$ cat src/rtl/dmem_pkg.sv
// Shared encodings for the data-memory access sequencer:
// FSM state encoding and fault cause codes.
package dmem_pkg;

  typedef enum logic [1:0] {
    S_IDLE   = 2'd0,
    S_ACCESS = 2'd1,
    S_DONE   = 2'd2,
    S_FAULT  = 2'd3
  } state_e;

  localparam logic [1:0] FC_NONE     = 2'd0;
  localparam logic [1:0] FC_MISALIGN = 2'd1;
  localparam logic [1:0] FC_BUSERR   = 2'd2;
  localparam logic [1:0] FC_TIMEOUT  = 2'd3;

endpackage

$ cat src/rtl/dmem_access_ctrl.sv
// Sequences MEM-stage loads/stores over a req/ack bus, stalls the
// pipeline while an access is outstanding and reports faults.
// Ports: i_clk/i_resetn; MEM-stage request i_mem_*/i_flush;
// bus o_bus_*/i_bus_*; pipeline o_stall, o_done, o_rd_dmem,
// o_fault, o_fault_cause.
module dmem_access_ctrl
  import dmem_pkg::*;
#(
  parameter int P_TIMEOUT = 16,
  parameter int P_CNT_W   = 5
) (
  input  logic        i_clk,
  input  logic        i_resetn,
  input  logic        i_mem_read,
  input  logic        i_mem_write,
  input  logic [31:0] i_mem_addr,
  input  logic [31:0] i_mem_wdata,
  input  logic        i_flush,
  output logic        o_bus_req,
  output logic        o_bus_we,
  output logic [31:0] o_bus_addr,
  output logic [31:0] o_bus_wdata,
  input  logic        i_bus_ack,
  input  logic [31:0] i_bus_rdata,
  input  logic        i_bus_err,
  output logic        o_stall,
  output logic        o_done,
  output logic [31:0] o_rd_dmem,
  output logic        o_fault,
  output logic [1:0]  o_fault_cause
);

  localparam logic [P_CNT_W-1:0] TO_LAST =
    P_CNT_W'(P_TIMEOUT - 1);

  state_e             state_q, state_d;
  logic [P_CNT_W-1:0] cnt_q, cnt_d;
  logic [31:0]        addr_q, addr_d;
  logic [31:0]        wdata_q, wdata_d;
  logic [31:0]        rd_q, rd_d;
  logic               we_q, we_d;
  logic               flushed_q, flushed_d;
  logic               req_q, req_d;
  logic               done_q, done_d;
  logic               fault_q, fault_d;
  logic [1:0]         cause_q, cause_d;

  logic op, misal, flushed;

  assign op      = (i_mem_read | i_mem_write) & ~i_flush;
  assign misal   = |i_mem_addr[1:0];
  // A flush seen in the completing cycle squashes too.
  assign flushed = flushed_q | i_flush;

  // Combinational so the detection cycle is already stalled.
  assign o_stall = (state_q == S_IDLE && op && !misal)
                 | (state_q == S_ACCESS);

  always_comb begin
    state_d   = state_q;
    cnt_d     = cnt_q;
    addr_d    = addr_q;
    wdata_d   = wdata_q;
    we_d      = we_q;
    rd_d      = rd_q;
    flushed_d = flushed_q;
    cause_d   = FC_NONE;
    unique case (state_q)
      S_IDLE: begin
        if (op && misal) begin
          state_d = S_FAULT;
          cause_d = FC_MISALIGN;
        end else if (op) begin
          state_d   = S_ACCESS;
          addr_d    = i_mem_addr;
          wdata_d   = i_mem_wdata;
          we_d      = i_mem_write;
          cnt_d     = '0;
          flushed_d = 1'b0;
        end
      end
      S_ACCESS: begin
        cnt_d     = cnt_q + 1'b1;
        flushed_d = flushed;
        if (i_bus_err) begin
          state_d = flushed ? S_IDLE : S_FAULT;
          cause_d = flushed ? FC_NONE : FC_BUSERR;
        end else if (i_bus_ack) begin
          state_d = flushed ? S_IDLE : S_DONE;
          if (!flushed && !we_q) rd_d = i_bus_rdata;
        end else if (cnt_q == TO_LAST) begin
          state_d = flushed ? S_IDLE : S_FAULT;
          cause_d = flushed ? FC_NONE : FC_TIMEOUT;
        end
      end
      S_DONE:  state_d = S_IDLE;
      S_FAULT: state_d = S_IDLE;
      default: state_d = S_IDLE;
    endcase
    req_d   = (state_d == S_ACCESS);
    done_d  = (state_d == S_DONE);
    fault_d = (state_d == S_FAULT);
  end

  always_ff @(posedge i_clk or negedge i_resetn) begin
    if (!i_resetn) begin
      state_q   <= S_IDLE;
      cnt_q     <= '0;
      addr_q    <= '0;
      wdata_q   <= '0;
      we_q      <= 1'b0;
      rd_q      <= '0;
      flushed_q <= 1'b0;
      req_q     <= 1'b0;
      done_q    <= 1'b0;
      fault_q   <= 1'b0;
      cause_q   <= FC_NONE;
    end else begin
      state_q   <= state_d;
      cnt_q     <= cnt_d;
      addr_q    <= addr_d;
      wdata_q   <= wdata_d;
      we_q      <= we_d;
      rd_q      <= rd_d;
      flushed_q <= flushed_d;
      req_q     <= req_d;
      done_q    <= done_d;
      fault_q   <= fault_d;
      cause_q   <= cause_d;
    end
  end

  assign o_bus_req     = req_q;
  assign o_bus_we      = we_q;
  assign o_bus_addr    = addr_q;
  assign o_bus_wdata   = wdata_q;
  assign o_done        = done_q;
  assign o_rd_dmem     = rd_q;
  assign o_fault       = fault_q;
  assign o_fault_cause = cause_q;

endmodule
$ cat config.mk
export PLATFORM = ihp-sg13g2
export DESIGN_NAME = dmem_access_ctrl
export DESIGN_NICKNAME = d
export VERILOG_FILES = /design/src/rtl/dmem_pkg.sv /design/src/rtl/dmem_access_ctrl.sv
export SDC_FILE = /design/constraint.sdc
export NUM_CORES = 1
export LEC_CHECK = 0
export ABC_AREA = 1
export BUFFER_PORTS_ARGS = -buffer_cell sg13g2_buf_2
export CORE_UTILIZATION = 44
export CTS_CLUSTER_SIZE = 6
export DETAILED_ROUTE_END_ITERATION = 7
export GPL_ROUTABILITY_DRIVEN = 1
export PLACE_DENSITY = 0.78
export SLEW_MARGIN = 20
export SYNTH_ARGS = -nofsm -noshare
export SYNTH_HDL_FRONTEND = slang
export SYNTH_SLANG_ARGS = --single-unit
$ cat constraint.sdc
create_clock -name i_clk -period 0.9 [get_ports i_clk]
set_input_delay 0.09 -clock i_clk [delete_from_list [all_inputs] [get_ports i_clk]]
set_output_delay 0.09 -clock i_clk [all_outputs]
set_load 0.01 [all_outputs]
=== After elaboration in Yosys (flattened, before gate mapping) ===
Cells that the tools add are included.
Widths: inputs -> output; s select.

* Input bits: 103
* Register bits: 110
* Output and inout port bits: 103

* Equal/unequal tests: 9
* Reduce and logical (&&, ||, !) cells: 14
* Add/subtract/negate cells: 1
* Muxes and demuxes: 19
* Bitwise gates (word level): 7

{| class="wikitable"
|+ Operators by type and width
! cell !! count
|-
| $mux 2 || 10
|-
| $mux 5 || 2
|-
| $pmux 5 s2 || 1
|-
| $eq 2x2->1 const B || 4
|-
| $pmux 2 s3 || 1
|-
| $reduce_and 3->1 || 2
|-
| $add 5x1->5 const B || 1
|-
| $eq 5x4->1 const B || 1
|-
| $eq 2x1->1 const B || 2
|-
| $logic_and 1x1->1 || 4
|-
| $ne 2x2->1 const B || 2
|-
| $pmux 2 s2 || 1
|-
| $reduce_and 4->1 || 1
|-
| $reduce_or 2->1 || 2
|-
| $logic_not 1->1 || 3
|-
| $mux 1 || 3
|-
| $not 1->1 || 3
|-
| $or 1x1->1 || 3
|-
| $logic_not 2->1 || 1
|-
| $pmux 1 s2 || 1
|-
| $reduce_bool 2->1 || 1
|-
| $and 1x1->1 || 1
|}

=== Depth between registers and ports, before layout ===
Gate-level depths: netlist (run 1).

* Depth after elaboration: 7
* Depth in mapped cells: 9
* Gate-level depth less buffers: 9

=== Worst setup path before layout (run 1) ===
No wires, ideal clock.

* Path type: reg2reg
* Start: register state_q[0]
* End: register rd_q[10], in the netlist o_rd_dmem[10]
* Arrival time: 0.823 ns
* Stages on the path, launching flop included: 9
* Slack: -0.041 ns
* Clock period less this slack: 0.941 ns
* Library setup time: 0.118 ns
* Cell sequence: dfrbpq_1 > inv_2 > nor2_2 > inv_2 > nor2b_2 > nand3_1 > buf_4 > buf_8 > mux2_1

* Longest elaborated chain between the ends: 2

{| class="wikitable"
|+ RTL lines
! what !! RTL line !! source
|-
| start, declared || dmem_access_ctrl.sv:36 || <nowiki>state_e state_q, state_d;</nowiki>
|-
| start signal, assigned || dmem_access_ctrl.sv:119 || <nowiki>state_q <= state_d;</nowiki>
|-
| $eq 2x1->1 || dmem_access_ctrl.sv:68 || <nowiki>unique case (state_q)</nowiki>
|-
| $reduce_and 4->1 (no source line) || - ||
|-
| end signal, assigned || dmem_access_ctrl.sv:124 || <nowiki>rd_q <= rd_d;</nowiki>
|-
| end, declared || dmem_access_ctrl.sv:40 || <nowiki>logic [31:0] rd_q, rd_d;</nowiki>
|}

Every way passes these cells.
A chain may end at the register's enable or synchronous reset.

=== Final worst setup path (run 1) ===
* Start: register state_q[1]
* End: register rd_q[22], in the netlist o_rd_dmem[22]

The elaborated chain is that of the path after synthesis.

==> results of run 1 <==
-- cells by family (layout without fill, tap and decap cells) --
| kind of cell | count (synthesis) | count (layout) | synth area share (%) |
|---|---|---|---|
| DFF | 110 | 110 | 67.00 |
| and+or+nand+nor | 106 | 106 | 10.15 |
| buffers and inverters | 89 | 479 | 7.625 |
| muxes | 32 | 32 | 7.219 |
| AOI/OAI and AO/OA | 71 | 71 | 8.008 |
-- synth_stat cells (all sizes together) --
library cell  number
buf               18
inv               71
nor3               1
a21oi              4
nand3              6
dfrbpq           110
nand2             78
nand2b             4
nor2              10
nor2b              7
mux2              32
o21ai             67
-- layer usage --
| metal | track usage, % | up-vias | share of wire, % |
|---|---|---|---|
| Metal3 | 14.53 | 119 | 39 |
| Metal4 | 0.2358 | 0 | 3.7 |
| Metal5 | 0 | - | 0 |
| Metal2 | 28.08 | 1936 | 57 |
| Metal1 | - | 2154 | - |
-- how the worst min path moves through the flow --
| stage | to | slack (ns) | depth (start not counted) |
|---|---|---|---|
| 2_1_floorplan | cnt_q[0] | 0.19 | 0 |
| 6_report | o_bus_we | 0.03 | 4 |
| 3_5_place_dp | o_bus_addr[7] | 0.27 | 3 |
| 4_1_cts | o_bus_wdata[13] | -0.06 | 3 |
| 5_1_grt | o_bus_we | 0.01 | 4 |
| 3_3_place_gp | o_bus_wdata[21] | 0.26 | 3 |
-- state kept, by name (all words and copies together) (netlist names) --
register and count:
o_bus_we 1, o_done 1, cnt_q 5, flushed_q 1
o_bus_req 1, o_bus_wdata 32, o_fault_cause 2, state_q 2
o_bus_addr 32, o_fault 1, o_rd_dmem 32
-- stage by stage --
step | utilization [%] | setup TNS (ns) | setup WS [ns] | hold WS, ns
2_1_floorplan | - | -1.720 | -0.04136 | 0.1870
3_3_place_gp | 58.77 | -4.445 | -0.08505 | 0.2634
3_5_place_dp | 58.89 | -8.485 | -0.2851 | 0.2673
4_1_cts | 72.73 | -7.600 | -0.1273 | -0.06390
5_1_grt | 73.95 | -17.29 | -0.2180 | 0.01369
6_report | 73.95 | -10.38 | -0.1566 | 0.03003
-- timing repair --
item / 4_1_cts / 5_1_grt
endpoints found under the setup margin: 102 / 106
hold buffers: 93 / 1
pin swaps: 16 / 14
hold endpoints to repair: 94 / 1
setup buffers: 24 / 8
gates resized for setup: 52 / 30
-- power by group through the flow --
stage / clock, W / sequential [W] / combinational, W
4_1_cts: 0.00250 / 0.00954 / 0.00357
5_1_grt: 0.00270 / 0.00970 / 0.00404
3_5_place_dp: 0 / 0.00958 / 0.00318
6_report: 0.00246 / 0.00958 / 0.00372
2_1_floorplan: 0 / 0.00979 / 0.000970
3_3_place_gp: 0 / 0.00954 / 0.00308
-- cell type report --
| class | instances | share of cell area (%) |
|---|---|---|
| timing repair buffer | 389 | 37.11 |
| multi-input combinational | 209 | 15.99 |
| clock inverter | 2 | 0.08250 |
| clock buffer | 17 | 2.970 |
| sequential | 110 | 40.85 |
| inverter | 71 | 2.997 |
-- worst min-delay path: cells and delay by family --
kind                   cells  cell delay, ns
buffers and inverters      3            0.18
AO/OA/AOI/OAI              1            0.05
==> impl_metrics.toml, run 1 <==
[run_status]
outcome = "finished with violations"
failed_checks = "fanout limit, setup timing"

[logic_synthesis]
synth_cells = 408
synth_top_area_share_pct = 67.00
yosysUniqueCellTypes = 17
synthesis.area_sq_um = 8043
synth.yosys.seq_area_share_pct = 67.00
synth_top_area_cell = "dfrbpq_1"
synth.net_count = 511
ys_ff_latch = 110
avgSynthCellArea_sq_um = 19.71
yosysWarnings = 1
ys_top_cells_by_area = "dfrbpq_1 (67%), o21ai_1 (7.6%), mux2_1 (7.2%)"

[pwr]
swShare_pct = 22.07
clockPowerShare_pct = 15.6
combPwrFrac_pct = 23.6
peakVddDrop_uv = 19630
power.leakage_nw = 432.9
p_seq_share_pct = 60.8
p_sw_w = 0.003479
intPower_w = 0.01228
p_per_area_nw_per_um2 = 1194
p_total_w = 0.01576

[clocking]
htree_levels = 4
clk_path_buf_depth = 2
cts_tree = "done"
clk_pin_slew_ns = 0.04
cts_buffers = 17
clock_latency_ns = 0.33
cts.sinks = 110
root_buffer = "buf_4"

[floorplanning]
ios = 206
start_util_pct = 45.07
die-area_sq_um = 28970
die_h_microns = 170.2
rows = 35
die_w_microns = 170.2
coreArea_sq_um = 17840
nWellTaps = 0

[setup_path]
critPathKind = "flop to flop"
cp-endpoint = "o_rd_dmem[22]"
r2r_slack_ns = -0.16
max_stage_delay_ns = 0.19
cp_max_fo = 8
startpoint_type = "flop"
cpLargestDelayFamily = "buffers and inverters"
rr_startpoint = "state_q[1]"
crit_chain = "buf_1, nor2_2, inv_2, nor2b_2, nand3_1, buf_8, buf_8, mux2_1"
cp_num_buf_inv = 4
crit_cells = 8
required_ns = 1.11
cp-startpoint = "state_q[1]"
cpMostUsedCell = "buf_8"
end_kind = "flop"
crit_path_top_delay_cell = "dfrbpq_2"
arrival_ns = 1.26
reg2reg_to = "o_rd_dmem[22]"
worst-r2r-cell-count = 8

[final_layout]
multiInputGateArea_sq_um = 2110
regArea_sq_um = 5391
drive_above_1_share_pct = 37.97
area_growth_pct = 64.06
fin_area_sq_um = 13200
insertedDiodeCount = 0
layout_commonest_cell = "buf_2"
nNetsFinal = 901
num-fill-cells = 701
mostFrequentLayoutCells = "buf_2 (217), dfrbpq_1 (109), dlygate4sd3_1 (94)"
layoutNonFillerInstCount = 798

[global_routing]
gr-total-overflow = 0
antenna_found_initial = 0
grt_max_degree = 17
grt_pass1_vias = 4476
grt_pass1_wl_microns = 33220
grt_usage_pct = 10.32

[detailed_routing]
drtPass1Iterations = 4
drc = 0
ant_nets = 0
wl_metal2_microns = 12660
wl_metal3_microns = 8698
wire_per_inst_microns = 27.78
vias = 4209
viasPerCell = 5.274
drtIter0Drc = 246
wirelength_microns = 22170
wl_metal4_microns = 812

[flow_run]
maxCapViolations = 0

[timing]
hold_violations = 0
drv_fanout = 1
finalSetupViolations = 101
slew_viol_final = 0
final.setup.worst_slack_ns = -0.1566
period_share_pct = 117.4
fin_skew_ns = 0.006592
slew_headroom_pct = 90.87
min_period_ns = 1.057
rsz0062_at_grt = "yes"
tightest_slew_ns = 0.2290
fmax_ghz = 0.9464

[place]
gp_congestion = 0.5976
dp_hpwl_microns = 14890
port_buffers = 205
placedCellCount = 666
dpl_cell_area_sq_um = 10510

[worst_hold_path]
hold_start = "i_mem_write"
holdCritPathClass = "input pin to flop"
No activity file was read; power rests on OpenSTA's default activity.
==> run 2, diff against run 1 <==
--- a/config.mk
+++ b/config.mk
@@ -11,7 +11,7 @@
 export CTS_CLUSTER_SIZE = 6
 export DETAILED_ROUTE_END_ITERATION = 7
 export GPL_ROUTABILITY_DRIVEN = 1
-export PLACE_DENSITY = 0.78
+export PLACE_DENSITY = 0.77
 export SLEW_MARGIN = 20
 export SYNTH_ARGS = -nofsm -noshare
 export SYNTH_HDL_FRONTEND = slang
==> run 2 against run 1 <==
  * The run still ends with fanout limit, setup timing unresolved
  * Register-to-register slack improved by 0.02 ns
  * Fmax increased by 1.9%
  * Via count increased by 3.9%
  * Critical path type unchanged
  * Die area unchanged
  * Critical endpoint is now o_rd_dmem[2]
==> impl_metrics.toml, run 2 (same netlist as run 1, synthesis figures left out) <==
[timing]
hold_violations = 0
tightest_slew_ns = 0.2214
fmax_ghz = 0.9643
finalSetupViolations = 104
fin_setup_tns_ns = -9.587
slew_headroom_pct = 91.17
final.setup.worst_slack_ns = -0.1370
rsz0062_at_grt = "yes"
drv_fanout = 1
slew_viol_final = 0
min_period_ns = 1.037
period_share_pct = 115.2
fin_skew_ns = 0.004461

[detailed_routing]
ant_nets = 0
wl_metal3_microns = 8833
drtIter0Drc = 253
vias = 4373
drc = 0
wirelength_microns = 23570
drtPass1Iterations = 4
wire_per_inst_microns = 29.54
viasPerCell = 5.480
wl_metal4_microns = 937
wl_metal2_microns = 13800

[final_layout]
fin_area_sq_um = 13810
layout_commonest_cell = "buf_2"
insertedDiodeCount = 0
num-fill-cells = 631
nNetsFinal = 901
drive_above_1_share_pct = 42.36
mostFrequentLayoutCells = "buf_2 (222), dfrbpq_1 (107), dlygate4sd3_1 (94)"
area_growth_pct = 71.71

[setup_path]
required_ns = 1.11
cpMostUsedCell = "inv_2"
cpLargestDelayFamily = "buffers and inverters"
cp_max_fo = 7
startpoint_type = "flop"
crit_chain = "inv_2, nor2_2, inv_2, nor2b_2, nand3_1, buf_8, buf_16, mux2_1"
reg2reg_to = "o_rd_dmem[2]"
crit_path_top_delay_cell = "dfrbpq_1"
arrival_ns = 1.24
cp_num_buf_inv = 4
critPathKind = "flop to flop"
r2r_slack_ns = -0.14
end_kind = "flop"
worst-r2r-cell-count = 8
rr_startpoint = "state_q[0]"
max_stage_delay_ns = 0.19

[flow_run]
maxCapViolations = 0

[run_status]
outcome = "finished with violations"
failed_checks = "fanout limit, setup timing"

[pwr]
power.leakage_nw = 417.3
peakVddDrop_uv = 12930
p_seq_share_pct = 60.1
intPower_w = 0.01241
p_per_area_nw_per_um2 = 1159
clockPowerShare_pct = 15.5
swShare_pct = 22.48
combPwrFrac_pct = 24.5
p_sw_w = 0.003599

[floorplanning]
ios = 206
start_util_pct = 45.07
coreArea_sq_um = 17840
rows = 35
die_w_microns = 170.2
nWellTaps = 0
die_h_microns = 170.2
die-area_sq_um = 28970

[global_routing]
grt_pass1_vias = 4513
grt_pass1_wl_microns = 34340
antenna_found_initial = 0
grt_usage_pct = 10.78
grt_max_degree = 17
gr-total-overflow = 0

[place]
port_buffers = 205
gp_congestion = 0.5605
dpl_cell_area_sq_um = 10530
dp_hpwl_microns = 15230
post-place-ws_ns = -0.1307

[clocking]
cts.sinks = 110
clk_pin_slew_ns = 0.04
cts_tree = "done"
cts_buffers = 17
htree_levels = 4
root_buffer = "buf_4"
clock_latency_ns = 0.34
clk_path_buf_depth = 2

[worst_hold_path]
holdCritPathClass = "input pin to async pin"
run 2: cell types whose count changed in the layout (fill, tap and decap cells not counted):
cell      change
inv_2         -1
buf_4         -3
nor2b_1       -1
dfrbpq_2      +2
dfrbpq_1      -2
buf_2         +5
nand2_1      -18
nor2b_2       +1
buf_1        -14
buf_16       +16
inv_8         +1
buf_8         -4
nand2_2      +18
run 2: area by class of cell:
type | count | area (sq um) | share of cell area [%]
Clock buffer | 17 | 391.9 | 2.838
Multi-Input combinational cell | 209 | 2179 | 15.78
Clock inverter | 2 | 10.89 | 0.07882
Sequential cell | 110 | 5394 | 39.06
Timing Repair Buffer | 389 | 5429 | 39.31
Inverter | 71 | 406.4 | 2.943
run 2: stage by stage:
stage	instances	hold slack [ns]	power, W	util [%]
2_1_floorplan	408	0.1870	0.01076	-
3_3_place_gp	666	0.2638	0.01262	58.98
3_5_place_dp	666	0.2666	0.01279	58.98
4_1_cts	795	0.01266	0.01577	75.67
5_1_grt	798	0.01385	0.01665	77.40
6_report	798	0.02919	0.01601	77.40
run 2: worst max-delay path by stage:
stage	startpoint	endpoint	slack [ns]	cells after the start
finish	state_q[0]	o_rd_dmem[2]	-0.14	8
detailed placement	state_q[1]	o_bus_wdata[15]	-0.13	8
floorplan	state_q[0]	o_rd_dmem[10]	-0.04	8
CTS	state_q[1]	o_stall	-0.14	5
global route	state_q[1]	o_bus_wdata[17]	-0.20	8
global placement	state_q[1]	o_bus_addr[14]	-0.05	8
run 2: power by group through the flow:
stage | Combinational, W | Clock, W | Sequential, W
global placement | 0.00310 | 0 | 0.00952
CTS | 0.00373 | 0.00251 | 0.00953
detailed placement | 0.00322 | 0 | 0.00957
floorplan | 0.000970 | 0 | 0.00979
global route | 0.00420 | 0.00272 | 0.00973
finish | 0.00391 | 0.00248 | 0.00962
run 2: layer usage:
| layer | track usage [%] | share of wire [%] |
|---|---|---|
| Metal2 | 30.50 | 59 |
| Metal3 | 14.13 | 37 |
| Metal4 | 0.4245 | 4.0 |
| Metal5 | 0 | 0.021 |
run 2: repair_timing:
action | CTS | global route
endpoints found under the setup margin | 101 | 110
hold buffers | 94 | 0
pin swaps | 19 | 23
gates resized for setup | 85 | 48
setup buffers | 17 | 8
endpoints found under the hold margin | 94 | 0
run 2: worst register-to-register path: cells and delay by family, from the launching register on:
kind / cells / stage delay, ns
buf+inv: 4 / 0.31
mux: 1 / 0.15
flops: 1 / 0.19
simple gates: 3 / 0.26
